--- src/rtl/digit_memory_scan_pkg.sv ---
// Shared definitions for the digit memory: FSM state encoding and a constant log2 helper.
package digit_memory_scan_pkg;

  localparam int SEG_W = 7;

  typedef enum logic {
    ST_IDLE  = 1'b0,
    ST_CLEAR = 1'b1
  } state_t;

  // Ceiling log2 usable in parameter expressions; clog2(1) = 0.
  function automatic int clog2(input int value);
    int r;
    r = 0;
    while ((1 << r) < value) r++;
    return r;
  endfunction

endpackage

--- src/rtl/digit_memory_scan_button_pulse.sv ---
// Raw push-button conditioning: 2-FF synchroniser, stability-count debounce and a
// one-clock pulse on each accepted 0->1 transition of the debounced level.
module button_pulse
  import digit_memory_scan_pkg::*;
#(
  parameter int DEB_CYCLES = 500000
) (
  input  logic clk,
  input  logic rst_n,
  input  logic btn,
  output logic pulse
);

  localparam int CNT_W = clog2(DEB_CYCLES + 1);
  localparam logic [CNT_W-1:0] CNT_LAST = CNT_W'(DEB_CYCLES - 1);

  logic             sync_meta;
  logic             sync_lvl;
  logic             level;
  logic [CNT_W-1:0] cnt;

  // Two-stage synchroniser for the asynchronous button input.
  // NOTE: sequential state uses non-blocking assignments so every flop samples pre-edge values.
  always_ff @(posedge clk or negedge rst_n) begin
    if (!rst_n) begin
      sync_meta <= 1'b0;
      sync_lvl  <= 1'b0;
    end else begin
      sync_meta <= btn;
      sync_lvl  <= sync_meta;
    end
  end

  // Accept a new level after DEB_CYCLES consecutive samples that differ from the current one.
  always_ff @(posedge clk or negedge rst_n) begin
    if (!rst_n) begin
      level <= 1'b0;
      cnt   <= '0;
      pulse <= 1'b0;
    end else begin
      pulse <= 1'b0;
      if (sync_lvl == level) begin
        cnt <= '0;
      end else if (cnt == CNT_LAST) begin
        level <= sync_lvl;
        cnt   <= '0;
        pulse <= sync_lvl;
      end else begin
        cnt <= cnt + 1'b1;
      end
    end
  end

endmodule

--- src/rtl/digit_memory_scan_hex2seven_seg.sv ---
// Hex nibble to active-high seven-segment pattern, bit order {g,f,e,d,c,b,a}.
module hex2seven_seg (
  input  logic [3:0] nibble,
  output logic [6:0] segs
);

  // Pure decode table.
  // NOTE: the output gets a default before the case so no latch can be inferred.
  always_comb begin
    segs = 7'h00;
    case (nibble)
      4'h0: segs = 7'h3F;
      4'h1: segs = 7'h06;
      4'h2: segs = 7'h5B;
      4'h3: segs = 7'h4F;
      4'h4: segs = 7'h66;
      4'h5: segs = 7'h6D;
      4'h6: segs = 7'h7D;
      4'h7: segs = 7'h07;
      4'h8: segs = 7'h7F;
      4'h9: segs = 7'h6F;
      4'hA: segs = 7'h77;
      4'hB: segs = 7'h7C;
      4'hC: segs = 7'h39;
      4'hD: segs = 7'h5E;
      4'hE: segs = 7'h79;
      4'hF: segs = 7'h71;
      default: segs = 7'h00;
    endcase
  end

endmodule

--- src/rtl/digit_memory_scan.sv ---
// DEPTH x DATA_W register memory written from switches by a debounced button, with
// sequenced clear-all, manual/auto-scan display address and hex seven-segment readout.
module digit_memory_scan
  import digit_memory_scan_pkg::*;
#(
  parameter int DATA_W     = 8,
  parameter int DEPTH      = 8,
  parameter int ADDR_W     = clog2(DEPTH),
  parameter int SCAN_DIV   = 50000000,
  parameter int DEB_CYCLES = 500000
) (
  input  logic                        clk,
  input  logic                        reset,
  input  logic                        write_btn,
  input  logic                        clear_btn,
  input  logic                        mode_scan,
  input  logic [ADDR_W-1:0]           switch_address,
  input  logic [DATA_W-1:0]           switch_value,
  output logic [DEPTH-1:0]            indicate_led,
  output logic [SEG_W*(DATA_W/4)-1:0] digit_segs,
  output logic [ADDR_W-1:0]           disp_addr,
  output logic                        busy
);

  localparam int PRE_W = clog2(SCAN_DIV);
  localparam logic [PRE_W-1:0]  PRE_LAST = PRE_W'(SCAN_DIV - 1);
  localparam logic [ADDR_W-1:0] PTR_LAST = ADDR_W'(DEPTH - 1);

  if ((DATA_W % 4) != 0 || DATA_W < 4 || DATA_W > 32) begin : g_bad_data_w
    $error("DATA_W must be a multiple of 4 in 4..32");
  end
  if ((DEPTH & (DEPTH - 1)) != 0 || DEPTH < 2 || DEPTH > 64 || ADDR_W != clog2(DEPTH)) begin : g_bad_depth
    $error("DEPTH must be a power of 2 in 2..64 and ADDR_W must equal clog2(DEPTH)");
  end

  logic                  wr_pulse, clr_pulse;
  logic                  scan_meta, scan_sync, scan_prev, scan_rise;
  logic [PRE_W-1:0]      presc, presc_next;
  logic [ADDR_W-1:0]     disp_next;
  state_t                state, state_next;
  logic [ADDR_W-1:0]     clr_ptr, ptr_next;
  logic                  wr_en, clr_en;
  logic [DATA_W-1:0]     mem [DEPTH];
  logic [DATA_W-1:0]     indicating;

  button_pulse #(.DEB_CYCLES(DEB_CYCLES)) u_write_btn (
    .clk(clk), .rst_n(reset), .btn(write_btn), .pulse(wr_pulse)
  );
  button_pulse #(.DEB_CYCLES(DEB_CYCLES)) u_clear_btn (
    .clk(clk), .rst_n(reset), .btn(clear_btn), .pulse(clr_pulse)
  );

  // Synchronise the scan switch and keep its previous value for edge detection.
  always_ff @(posedge clk or negedge reset) begin
    if (!reset) begin
      scan_meta <= 1'b0;
      scan_sync <= 1'b0;
      scan_prev <= 1'b0;
    end else begin
      scan_meta <= mode_scan;
      scan_sync <= scan_meta;
      scan_prev <= scan_sync;
    end
  end

  assign scan_rise = scan_sync & ~scan_prev;

  // Next display address: restart from the manual address on scan entry, step at terminal count.
  always_comb begin
    presc_next = presc;
    disp_next  = disp_addr;
    if (scan_rise) begin
      presc_next = '0;
      disp_next  = switch_address;
    end else if (scan_sync) begin
      if (presc == PRE_LAST) begin
        presc_next = '0;
        disp_next  = disp_addr + 1'b1;
      end else begin
        presc_next = presc + 1'b1;
      end
    end else begin
      disp_next = switch_address;
    end
  end

  // Display address, prescaler and one-hot LED all update on the same edge.
  always_ff @(posedge clk or negedge reset) begin
    if (!reset) begin
      presc        <= '0;
      disp_addr    <= '0;
      indicate_led <= DEPTH'(1);
    end else begin
      presc        <= presc_next;
      disp_addr    <= disp_next;
      indicate_led <= DEPTH'(1) << disp_next;
    end
  end

  // FSM state and clear pointer registers.
  always_ff @(posedge clk or negedge reset) begin
    if (!reset) begin
      state   <= ST_IDLE;
      clr_ptr <= '0;
    end else begin
      state   <= state_next;
      clr_ptr <= ptr_next;
    end
  end

  // FSM next state and memory strobes; a clear pulse beats a simultaneous write pulse.
  always_comb begin
    state_next = state;
    ptr_next   = clr_ptr;
    wr_en      = 1'b0;
    clr_en     = 1'b0;
    case (state)
      ST_IDLE: begin
        if (clr_pulse) begin
          state_next = ST_CLEAR;
          ptr_next   = '0;
        end else begin
          wr_en = wr_pulse;
        end
      end
      ST_CLEAR: begin
        clr_en   = 1'b1;
        ptr_next = clr_ptr + 1'b1;
        if (clr_ptr == PTR_LAST) state_next = ST_IDLE;
      end
      default: state_next = ST_IDLE;
    endcase
  end

  assign busy = (state == ST_CLEAR);

  for (genvar i = 0; i < DEPTH; i++) begin : g_mem
    logic [DATA_W-1:0] word;

    // One memory word: cleared by the sequencer or written from the switches.
    // NOTE: words carry an async reset because a zeroed memory after reset is visible behaviour; true RAMs cannot do this.
    always_ff @(posedge clk or negedge reset) begin
      if (!reset) begin
        word <= '0;
      end else if (clr_en && clr_ptr == ADDR_W'(i)) begin
        word <= '0;
      end else if (wr_en && switch_address == ADDR_W'(i)) begin
        word <= switch_value;
      end
    end

    assign mem[i] = word;
  end

  // Registered read of the displayed word; no bypass of a same-edge write.
  always_ff @(posedge clk or negedge reset) begin
    if (!reset) begin
      indicating <= '0;
    end else begin
      indicating <= mem[disp_addr];
    end
  end

  for (genvar d = 0; d < DATA_W / 4; d++) begin : g_digit
    hex2seven_seg u_seg (
      .nibble(indicating[4*d +: 4]),
      .segs  (digit_segs[SEG_W*d +: SEG_W])
    );
  end

endmodule
--- config.mk ---
export PLATFORM = asap7
export DESIGN_NAME = digit_memory_scan
export DESIGN_NICKNAME = d
export VERILOG_FILES = /design/src/rtl/digit_memory_scan_pkg.sv /design/src/rtl/digit_memory_scan_button_pulse.sv /design/src/rtl/digit_memory_scan_hex2seven_seg.sv /design/src/rtl/digit_memory_scan.sv
export SDC_FILE = /design/constraint.sdc
export NUM_CORES = 1
export LEC_CHECK = 0
export ABC_AREA = 1
export ABC_CLOCK_PERIOD_IN_PS = 240
export BUFFER_PORTS_ARGS = -buffer_cell BUFx2_ASAP7_75t_R
export CAP_MARGIN = 0
export CORE_ASPECT_RATIO = 1.25
export CORE_UTILIZATION = 60
export CORNER = BC
export DETAILED_ROUTE_END_ITERATION = 7
export PLACE_DENSITY = 0.79
export SLEW_MARGIN = 0
export SYNTH_ARGS = -nofsm -noshare
export SYNTH_HDL_FRONTEND = slang
export SYNTH_SLANG_ARGS = --single-unit
export TNS_END_PERCENT = 100
--- constraint.sdc ---
# times in ps, capacitances in fF
create_clock -name clk -period 240 [get_ports clk]
set_input_delay 36 -clock clk [delete_from_list [all_inputs] [get_ports clk]]
set_output_delay 36 -clock clk [all_outputs]
set_load 3 [all_outputs]
==> summary.md, run 1 <==
| Metric | Value |
|---|---|
| Register area share after synthesis | 0.470 |
| Pint | 1.27 mW |
| Simple-Gate Fraction of Synth Area | 0.240 |
| Ys Warns | 1 |
| DR WL/cell | 1.81 um |
| Hold WC Path Type | in2reg |
| Initial drt markers | 131 |
| Worst path most repeated cell | BUFx3 |
| CTS Buffer Depth | 2 |
| Drt total wl | 2350 um |
| Max Fanout on Critical Path | 4 |
| Filler cells | 1,103 |
| Max Slew Vio Count | 0 |
| Sw power | 0.635 mW |
| Vias/cell | 6.68 |
| Util after Layout | 0.718 |
| Fraction of registers with async set or reset after synthesis | 1.00 |
| Register bit count reported by yosys | 162 |
| Worst relative slew slack | 0.559 |
| Largest net degree at the start of global routing | 102 |
| Worst reg2reg setup slack | 14 ps |
| GR Util M4 | 0.0206 |
| Remaining DRCs | 0 |
| Synth area leaders | DFFASRHQNx1 47%, INVx1 6.1%, NAND2x1 5.5%, AO22x1 4.8%, AND3x1 4.5% |
| Crit path capture type | output pin |
| Xor/xnor share of the synthesized area | 0.0123 |
| CP max-delay cell | DFFASRHQNx1 |
| Root Buffer | BUFx4 |
| Commonest non-fill, non-tap cells in the layout | 177 x INVx1, 162 x DFFASRHQNx1, 162 x TIEHIx1 |
| Startpoint Class | register |
| Reg power frac | 0.330 |
| Min Tclk post-route | 234 ps |
| Gr ovfl total | 0 |
| R2R depth | 10 |
| Cell taking the most area after synthesis | DFFASRHQNx1 |
| Worst IR Drop VDD | 6030 uV |
| Largest family of logic cells by synthesized area | simple AND/OR/NAND/NOR gates |
| CTS sink cnt | 162 |
| Initial Util | 0.614 |
| Period utilization | 0.973 |
| Clock power share | 0.499 |
| First-pass GRT wire length | 3840 um |
| Critical path's largest stage delay | 47 ps |
| CP arrival | 198 ps |
| Critical Path RT | 204 ps |
| Worst-path clk slew | 14 ps |
| Die W | 15.2 um |
| Compound-Gate Fraction of Synth Area | 0.199 |
| I/O pins | 42 |
| Max-cap viol count | 0 |
| CTS H-Tree Depth | 4 |
| M3 Track Usage GR | 0.231 |
| Synth cell types | 43 |
| IO buf count | 41 |
| Vias in the first global route | 8,087 |
| CP cell instances | BUFx3 -> BUFx3 -> AO21x1 -> AND3x1 -> AOI21x1 -> BUFx2 |
| GP Congestion | 0.564 |
| Antenna-violating nets left | 0 |
| Drt pass-1 iters | 4 |
| P&R area growth vs syn | 16.9% |
| Synth Area per Inst | 0.142 um2 |
| Hold Fails Final Rpt | 0 |
| Worst slew pin tran | 141 ps |
| Post-Syn Area | 131 um2 |
| Layout cell share with drive strength beyond 1 | 0.210 |
| CP Class | reg2out |
| GR Util All Layers | 0.105 |
| Top FF cell, synth | DFFASRHQNx1 |
| Die H | 18.5 um |
| # rows | 60 |
| Mapped Cells | 920 |
| Detailed Place HPWL | 1740 um |
| Full die area | 281 um2 |
| Total number of vias | 8,701 |
| Core Footprint | 213 um2 |
| Layout Skew | 4.55 ps |
| CTS tree | done |
| Layout net count | 1,185 |
| CTS Buf Count | 17 |
| Unrepaired setup endpoints after global routing | yes |
| Max Clock Freq | 4280 MHz |
| Worst Hold Path Cells | 3 |
| GRT Max-Usage Layer | M2 |
| Combinational fraction of design power | 0.171 |
| Leak Pwr | 69.4 nW |
| Worst skew pair latency | 63 ps |
| Adder-cell share of the synthesized area | 0 |
| Final setup vio count | 0 |
| Outcome | completed |
| ANT cells | 0 |
| PwrDens | 12,500 nW/um2 |
| Setup TNS | 0 ps |
| Grt M2 use | 0.234 |
| Switching Share | 0.334 |
| Post-synth top area share | 0.470 |
| Commonest non-fill, non-tap cell in the layout | INVx1 |
-- worst paths after layout --
| check | start | endpoint |
|---|---|---|
| min in group asynchronous | reset | indicate_led[0]$_DFF_PN1_ |
| worst min-delay path | switch_value[3] | g_mem[5].word[3]$_DFFE_PN0P_ |
| max in group asynchronous | reset | u_clear_btn.cnt[3]$_DFF_PN0_ |
| worst max-delay path | indicating[0]$_DFF_PN0_ | digit_segs[3] |
| worst min register to register | u_write_btn.sync_meta$_DFF_PN0_ | u_write_btn.sync_lvl$_DFF_PN0_ |
| worst max register to register | presc[1]$_DFFE_PN0P_ | presc[25]$_DFFE_PN0P_ |
-- power by group through the flow --
stage	sequential, mW	combinational [mW]	clock, mW
6_report	0.629	0.326	0.948
5_1_grt	0.629	0.342	0.988
4_1_cts	0.629	0.311	0.954
3_5_place_dp	0.645	0.294	0
3_3_place_gp	0.645	0.293	0
2_1_floorplan	0.641	0.221	0
-- cell usage after synthesis (6+ instances only) --
library cell and n:
AND2x2 22, AND3x1 67, AND4x1 10, AO21x1 41, AO221x1 14, AO22x1 48, AO32x1 16, AOI21x1 30
BUFx2 13, DFFASRHQNx1 162, INVx1 183, NAND2x1 82, NAND2x2 11, NAND3x1 12, NOR2x1 63, NOR2x2 11
NOR3x1 15, OA21x2 38, OA22x2 6, OAI21x1 20, OR4x1 8, XOR2x2 7
-- cell type report --
type | count | area, um2 | share of cell area
clock buffer | 21 | 4.24 | 0.0278
clock inverter | 11 | 1.47 | 0.00964
inverter | 188 | 8.43 | 0.0552
multi-input combinational | 548 | 59.1 | 0.387
sequential | 162 | 61.4 | 0.402
tap | 120 | 3.50 | 0.0229
tie | 162 | 7.09 | 0.0464
timing repair buffer | 90 | 7.46 | 0.0489
-- kinds of logic after synthesis --
family / count (synthesis)
other cells: 1
buf+inv: 209
xor+xnor: 10
compound gates: 224
simple gates: 314
flops: 162
-- state kept, by name, summed over array words and instances, names as in the netlist, 3 cells and up --
name	cells
indicate_led	8
u_write_btn.cnt	19
disp_addr	3
g_mem.word	64
clr_ptr	3
presc	26
indicating	8
u_clear_btn.cnt	19
-- worst max-delay path: cells and delay by family, from the launching register on --
family | cells | cell delay (ps)
AOI/OAI and AO/OA | 2 | 21
buffers and inverters | 3 | 48
DFF | 1 | 47
and+or+nand+nor | 1 | 19
-- routing by layer --
| layer | routed length, um | part of all wire | vias up |
|---|---|---|---|
| M2 | 811 | 0.34 | 4833 |
| M4 | 201 | 0.085 | 41 |
| M5 | 42 | 0.018 | 0 |
| M7 | 0 | 0 | - |
| M6 | 0 | 0 | 0 |
| M1 | - | - | 3388 |
| M3 | 1300 | 0.55 | 439 |
-- stage by stage --
stage | cells | cell area, um2 | setup slack, ps | power (mW) | hold slack (ps)
finish | 1302 | 153 | 6.48 | 1.90 | 7.10
global route | 1302 | 153 | -2.45 | 1.96 | 3.82
CTS | 1296 | 152 | 1.51 | 1.89 | 4.99
detailed placement | 1239 | 144 | 21.2 | 0.939 | 32.5
global placement | 1239 | 144 | 24.1 | 0.938 | 31.0
floorplan | 1081 | 138 | 31.6 | 0.862 | 10.2
-- repair_timing --
item / 4_1_cts / 5_1_grt
setup buffers: 4 / 6
pin swaps: 0 / 4
gates resized for setup: 4 / 12
cloned: 0 / 0
hold buffers: 21 / 0
endpoints found under the setup margin: 11 / 10
hold endpoints to repair: 86 / 0
No activity file was read; power rests on OpenSTA's default activity.
==> inputs of run 2 (changes only) <==
--- a/config.mk
+++ b/config.mk
@@ -6,7 +6,7 @@
 export NUM_CORES = 1
 export LEC_CHECK = 0
 export ABC_AREA = 1
-export ABC_CLOCK_PERIOD_IN_PS = 240
+export ABC_CLOCK_PERIOD_IN_PS = 290
 export BUFFER_PORTS_ARGS = -buffer_cell BUFx2_ASAP7_75t_R
 export CAP_MARGIN = 0
 export CORE_ASPECT_RATIO = 1.25
==> constraint.sdc (replaced) <==
# times in ps, capacitances in fF
create_clock -name clk -period 290 [get_ports clk]
set_input_delay 43.5 -clock clk [delete_from_list [all_inputs] [get_ports clk]]
set_output_delay 43.5 -clock clk [all_outputs]
set_load 3 [all_outputs]
==> run 2 against run 1 <==
Utilization shrank 1.5 points. Design area shrank 2.1%. Sequential cell count is the same. Critical path depth is the same. Routed wire length shrank 0.51%. First-iteration DRC count grew 65%. Setup slack gained 17 ps. Final cell count shrank 2.5%. Worst hold slack lost 6.1 ps. Non-clock buffer count shrank 32. Register-to-register slack gained 50 ps. Power shrank 18%. Largest power group unchanged.
==> summary.md, run 2 (same netlist as run 1, synthesis figures left out) <==
| Metric | Value |
|---|---|
| CP cell instances | INVx1 -> NAND2x1 -> NAND2x1 -> AND3x1 -> AOI21x1 -> BUFx2 |
| Total number of vias | 8,693 |
| Largest register by flop count | g_mem.word |
| Initial Util | 0.614 |
| Hold WC Path Type | in2async |
| Layout net count | 1,153 |
| IO buf count | 41 |
| Final instance area | 149 um2 |
| Crit path max-delay family | simple AND/OR/NAND/NOR gates |
| Pint | 1.05 mW |
| Clock power share | 0.506 |
| ANT cells | 0 |
| Drt total wl | 2340 um |
| GR Util All Layers | 0.104 |
| Worst-path clk slew | 12 ps |
| Worst slack, placed | 68.8 ps |
| Layout Skew | 4.15 ps |
| Max Clock Freq | 3760 MHz |
| Final setup margin | 23.7 ps |
| CTS tree | done |
| Min Tclk post-route | 266 ps |
| Max Fanout on Critical Path | 5 |
| Vias/cell | 6.85 |
| GP Congestion | 0.567 |
| Unrepaired setup endpoints after global routing | no |
| Max-cap viol count | 0 |
| Util after Layout | 0.703 |
| Period utilization | 0.918 |
| Worst skew pair latency | 63 ps |
| Reg power frac | 0.338 |
| Drt pass-1 iters | 4 |
| Gr ovfl total | 0 |
| CTS Buf Count | 17 |
| Fin cells | 1,269 |
| Final setup vio count | 0 |
| CTS sink cnt | 162 |
| Core Footprint | 213 um2 |
| Worst flop-to-flop path endpoint | presc[25]$_DFFE_PN0P_ |
| Cell Area, Placed | 143 um2 |
| Worst slew pin tran | 136 ps |
| Largest net degree at the start of global routing | 82 |
| Die H | 18.5 um |
| Setup TNS | 0 ps |
| Critical Path RT | 247 ps |
| Commonest non-fill, non-tap cell in the layout | INVx1 |
| P&R area growth vs syn | 14.4% |
| Max reg flops | 64 |
| PwrDens | 10,400 nW/um2 |
| Worst reg2reg setup slack | 64 ps |
| Antenna-violating nets left | 0 |
| Crit path capture type | output pin |
| CTS H-Tree Depth | 4 |
| Detailed Place HPWL | 1770 um |
| Dpl cells | 1,229 |
| Hold Fails Final Rpt | 0 |
| Worst IR Drop VDD | 4330 uV |
| Die W | 15.2 um |
| Largest regs | g_mem.word: 64 flops, presc: 26 flops |
| Routed wl M4 | 227 um |
| Sw power | 0.504 mW |
| Initial drt markers | 216 |
| CTS Buffer Depth | 2 |
| Worst path most repeated cell | NAND2x1 |
| CP arrival | 223 ps |
| Remaining DRCs | 0 |
| Layout cell share with drive strength beyond 1 | 0.178 |
| Commonest non-fill, non-tap cells in the layout | 183 x INVx1, 162 x DFFASRHQNx1, 162 x TIEHIx1 |
| Post-CTS Setup Repair Bufs | 0 |
| Max Slew Vio Count | 0 |
| Vias in the first global route | 8,033 |
| Leak Pwr | 66.4 nW |
| Worst relative slew slack | 0.573 |
| I/O pins | 42 |
| First-pass GRT wire length | 3830 um |
| DR WL/cell | 1.85 um |
| Routed wl M3 | 1260 um |
| Outcome | completed |
| R2R Path Start | presc[1]$_DFFE_PN0P_ |
| # rows | 60 |
| Full die area | 281 um2 |
| Buffers plus inverters on the worst setup path | 2 |
| CP max-delay cell | DFFASRHQNx1 |
| M2 wire length | 808 um |
| Critical path's largest stage delay | 53 ps |
| CP Class | reg2out |
| Startpoint Class | register |
| Switching Share | 0.324 |
| R2R depth | 10 |
| Root Buffer | BUFx4 |
| Combinational fraction of design power | 0.156 |
-- run 2: how the worst max path moves through the flow --
stage,end,startpoint,slack (ps),cells after the start
final,digit_segs[10],indicating[4]$_DFF_PN0_,24,6
after global routing,digit_segs[3],indicating[0]$_DFF_PN0_,14,6
after CTS,digit_segs[10],indicating[4]$_DFF_PN0_,23,6
after detailed placement,presc[25]$_DFFE_PN0P_,presc[1]$_DFFE_PN0P_,69,10
after global placement,presc[25]$_DFFE_PN0P_,presc[1]$_DFFE_PN0P_,73,10
after floorplan,presc[25]$_DFFE_PN0P_,presc[1]$_DFFE_PN0P_,82,10
-- run 2: per-stage QoR --
stage                     hold WS (ps)  total power [mW]
after floorplan                   17.7             0.713
after global placement            30.9             0.775
after detailed placement          32.1             0.776
after CTS                        0.636              1.56
after global routing             0.322              1.60
final                            0.983              1.55
-- run 2: repair_timing --
action	4_1_cts	5_1_grt
hold buffers	7	2
gates resized for setup	0	0
endpoints found under the hold margin	36	2
-- run 2: final cells by class --
class | instances | area, um2
multi-input combinational | 548 | 58.8
clock buffer | 23 | 4.53
timing repair buffer | 58 | 4.71
inverter | 188 | 8.34
fill | 1111 | 63.1
tap | 120 | 3.50
sequential | 162 | 61.4
tie | 162 | 7.09
clock inverter | 8 | 1.01
-- run 2: power groups by stage --
| stage | logic, mW | clock network, mW | registers, mW |
|---|---|---|---|
| floorplan | 0.183 | 0 | 0.531 |
| global placement | 0.238 | 0 | 0.537 |
| detailed placement | 0.239 | 0 | 0.537 |
| CTS | 0.242 | 0.791 | 0.526 |
| global route | 0.255 | 0.815 | 0.527 |
| finish | 0.242 | 0.786 | 0.526 |
-- run 2: routing by layer --
layer | vias up | track usage | part of all wire
M4 | 42 | 0.0251 | 0.097
M5 | 0 | 0.0231 | 0.018
M7 | - | 0 | 0
M1 | 3323 | - | -
M6 | 0 | 0 | 0
M3 | 523 | 0.227 | 0.54
M2 | 4805 | 0.235 | 0.35
==> inputs of run 3 (changes only) <==
--- a/config.mk
+++ b/config.mk
@@ -13,7 +13,10 @@
 export CORE_UTILIZATION = 60
 export CORNER = BC
 export DETAILED_ROUTE_END_ITERATION = 7
+export GPL_ROUTABILITY_DRIVEN = 0
+export GPL_TIMING_DRIVEN = 0
 export PLACE_DENSITY = 0.79
+export REMOVE_ABC_BUFFERS = 1
 export SLEW_MARGIN = 0
 export SYNTH_ARGS = -nofsm -noshare
 export SYNTH_HDL_FRONTEND = slang
==> run 3 against run 2 <==
First-iteration DRC count up 14%. Critical endpoint is now indicate_led[2]$_DFF_PN0_. Critical path depth unchanged. Setup slack worse by 1.4 ps. Highest routed layer unchanged. Non-clock buffer count up 2. Global-route usage down 0.36 points. Clock skew up 1.5 ps. Sequential power about the same.
==> summary.md, run 3 (same netlist as run 1, synthesis figures left out) <==
| Metric | Value |
|---|---|
| Commonest non-fill, non-tap cells in the layout | 182 x INVx1, 162 x DFFASRHQNx1, 162 x TIEHIx1 |
| Die W | 15.2 um |
| Gr ovfl total | 0 |
| Cell Area, Placed | 143 um2 |
| Vias/cell | 6.83 |
| Largest register by flop count | g_mem.word |
| Highest metal layer with signal wires | M5 |
| Startpoint Class | register |
| I/O pins | 42 |
| DR WL/cell | 1.78 um |
| # rows | 60 |
| IO buf count | 41 |
| GR Util All Layers | 0.101 |
| Largest regs | g_mem.word: 64 flops, presc: 26 flops |
| CTS H-Tree Depth | 4 |
| Full die area | 281 um2 |
| Dpl cells | 1,223 |
| Initial drt markers | 247 |
| Layout cell share with drive strength beyond 1 | 0.180 |
| Worst relative slew slack | 0.472 |
| Power Total | 1.51 mW |
| Max reg flops | 64 |
| CTS tree | done |
| Drt total wl | 2260 um |
| Total number of vias | 8,677 |
| Drt pass-1 iters | 4 |
| Max Clock Freq | 3730 MHz |
| Routed wl M4 | 198 um |
| Final setup vio count | 0 |
| Leak Pwr | 66.1 nW |
| Layout Skew | 5.67 ps |
| P&R area growth vs syn | 14.1% |
| Detailed Place HPWL | 1670 um |
| Period utilization | 0.923 |
| Commonest non-fill, non-tap cell in the layout | INVx1 |
| Hold WC Path Type | in2reg |
| Unrepaired setup endpoints after global routing | no |
| Hold Fails Final Rpt | 0 |
| Critical Path RT | 340 ps |
| CTS Buffer Depth | 2 |
| Worst skew pair latency | 64 ps |
| First-pass GRT wire length | 3720 um |
| Util after Layout | 0.701 |
| Max Slew Vio Count | 0 |
| Antenna-violating nets left | 0 |
| Largest net degree at the start of global routing | 58 |
| Remaining DRCs | 0 |
| Max-cap viol count | 0 |
| CTS Buf Count | 17 |
| Min Tclk post-route | 268 ps |
| Initial Util | 0.614 |
| Worst slew pin tran | 169 ps |
| Crit path capture type | register |
| Die H | 18.5 um |
| M2 wire length | 754 um |
| Root Buffer | BUFx4 |
| CP Class | reg2reg |
| Vias in the first global route | 8,074 |
| Fin cells | 1,270 |
| Max Fanout on Critical Path | 18 |
| CP arrival | 318 ps |
| PwrDens | 10,100 nW/um2 |
| Core Footprint | 213 um2 |
| CTS sink cnt | 162 |
| Routed wl M3 | 1260 um |
| Worst-path clk slew | 12 ps |
| Outcome | completed |
| ANT cells | 0 |
| Layout net count | 1,155 |
| Worst IR Drop VDD | 4250 uV |
| Final instance area | 149 um2 |
-- run 3: critical path, cell delays in order, from the launching register on --
cell,delay [ps]
DFFASRHQNx1,90
NOR2x1,64
XOR2x2,40
NOR3x1,14
OAI21x1,14
NAND2x2,15
NOR3x1,12
-- run 3: report_power, final --
part / internal [mW] / switching (mW)
Sequential: 0.505 / 0.0232
Clock: 0.426 / 0.320
Combinational: 0.0931 / 0.146
Total: 1.02 / 0.488
-- run 3: repair_timing --
item	in CTS	in global routing
endpoints found under the hold margin	6	24
pin swaps	0	0
hold buffers	7	9
endpoints found under the setup margin	9	3
resized for setup	1	0
setup buffers	0	1
-- run 3: per-stage QoR --
step	TNS, ps	worst slack, ps	hold slack (ps)
after global placement	-146	-38.9	31.2
after global routing	0	12.7	0.0389
after CTS	0	5.27	0.670
after floorplan	0	12.9	17.7
after detailed placement	-113	-24.9	31.7
final	0	22.3	2.61
-- run 3: cell type report --
class                   count  area, um2
fillers                  1147       63.5
flip-flops and latches    162       61.4
multi-input cells         548       58.8
inverters                 188       8.35
tie cells                 162       7.09
repair buffers             60       4.93
clock buffers              23       4.33
well taps                 120       3.50
clock inverters             7      0.598
-- run 3: metal layers --
| metal | vias up | global-route usage |
|---|---|---|
| M6 | 0 | 0 |
| M4 | 51 | 0.0248 |
| M5 | 0 | 0.0226 |
| M2 | 4820 | 0.216 |
| M3 | 480 | 0.227 |
| M7 | - | 0 |
| M1 | 3326 | - |
-- run 3: worst paths after layout --
path	to	slack [ps]	start	cells past startpoint
worst max-delay path	indicate_led[2]$_DFF_PN0_	22	disp_addr[1]$_DFF_PN0_	6
worst min-delay path	g_mem[3].word[7]$_DFFE_PN0P_	3	switch_value[7]	2
worst min register to register	u_write_btn.sync_lvl$_DFF_PN0_	30	u_write_btn.sync_meta$_DFF_PN0_	1
max in group asynchronous	indicate_led[0]$_DFF_PN1_	176	reset	3
worst max register to register	indicate_led[2]$_DFF_PN0_	22	disp_addr[1]$_DFF_PN0_	6
min in group asynchronous	u_clear_btn.sync_meta$_DFF_PN0_	3	reset	2
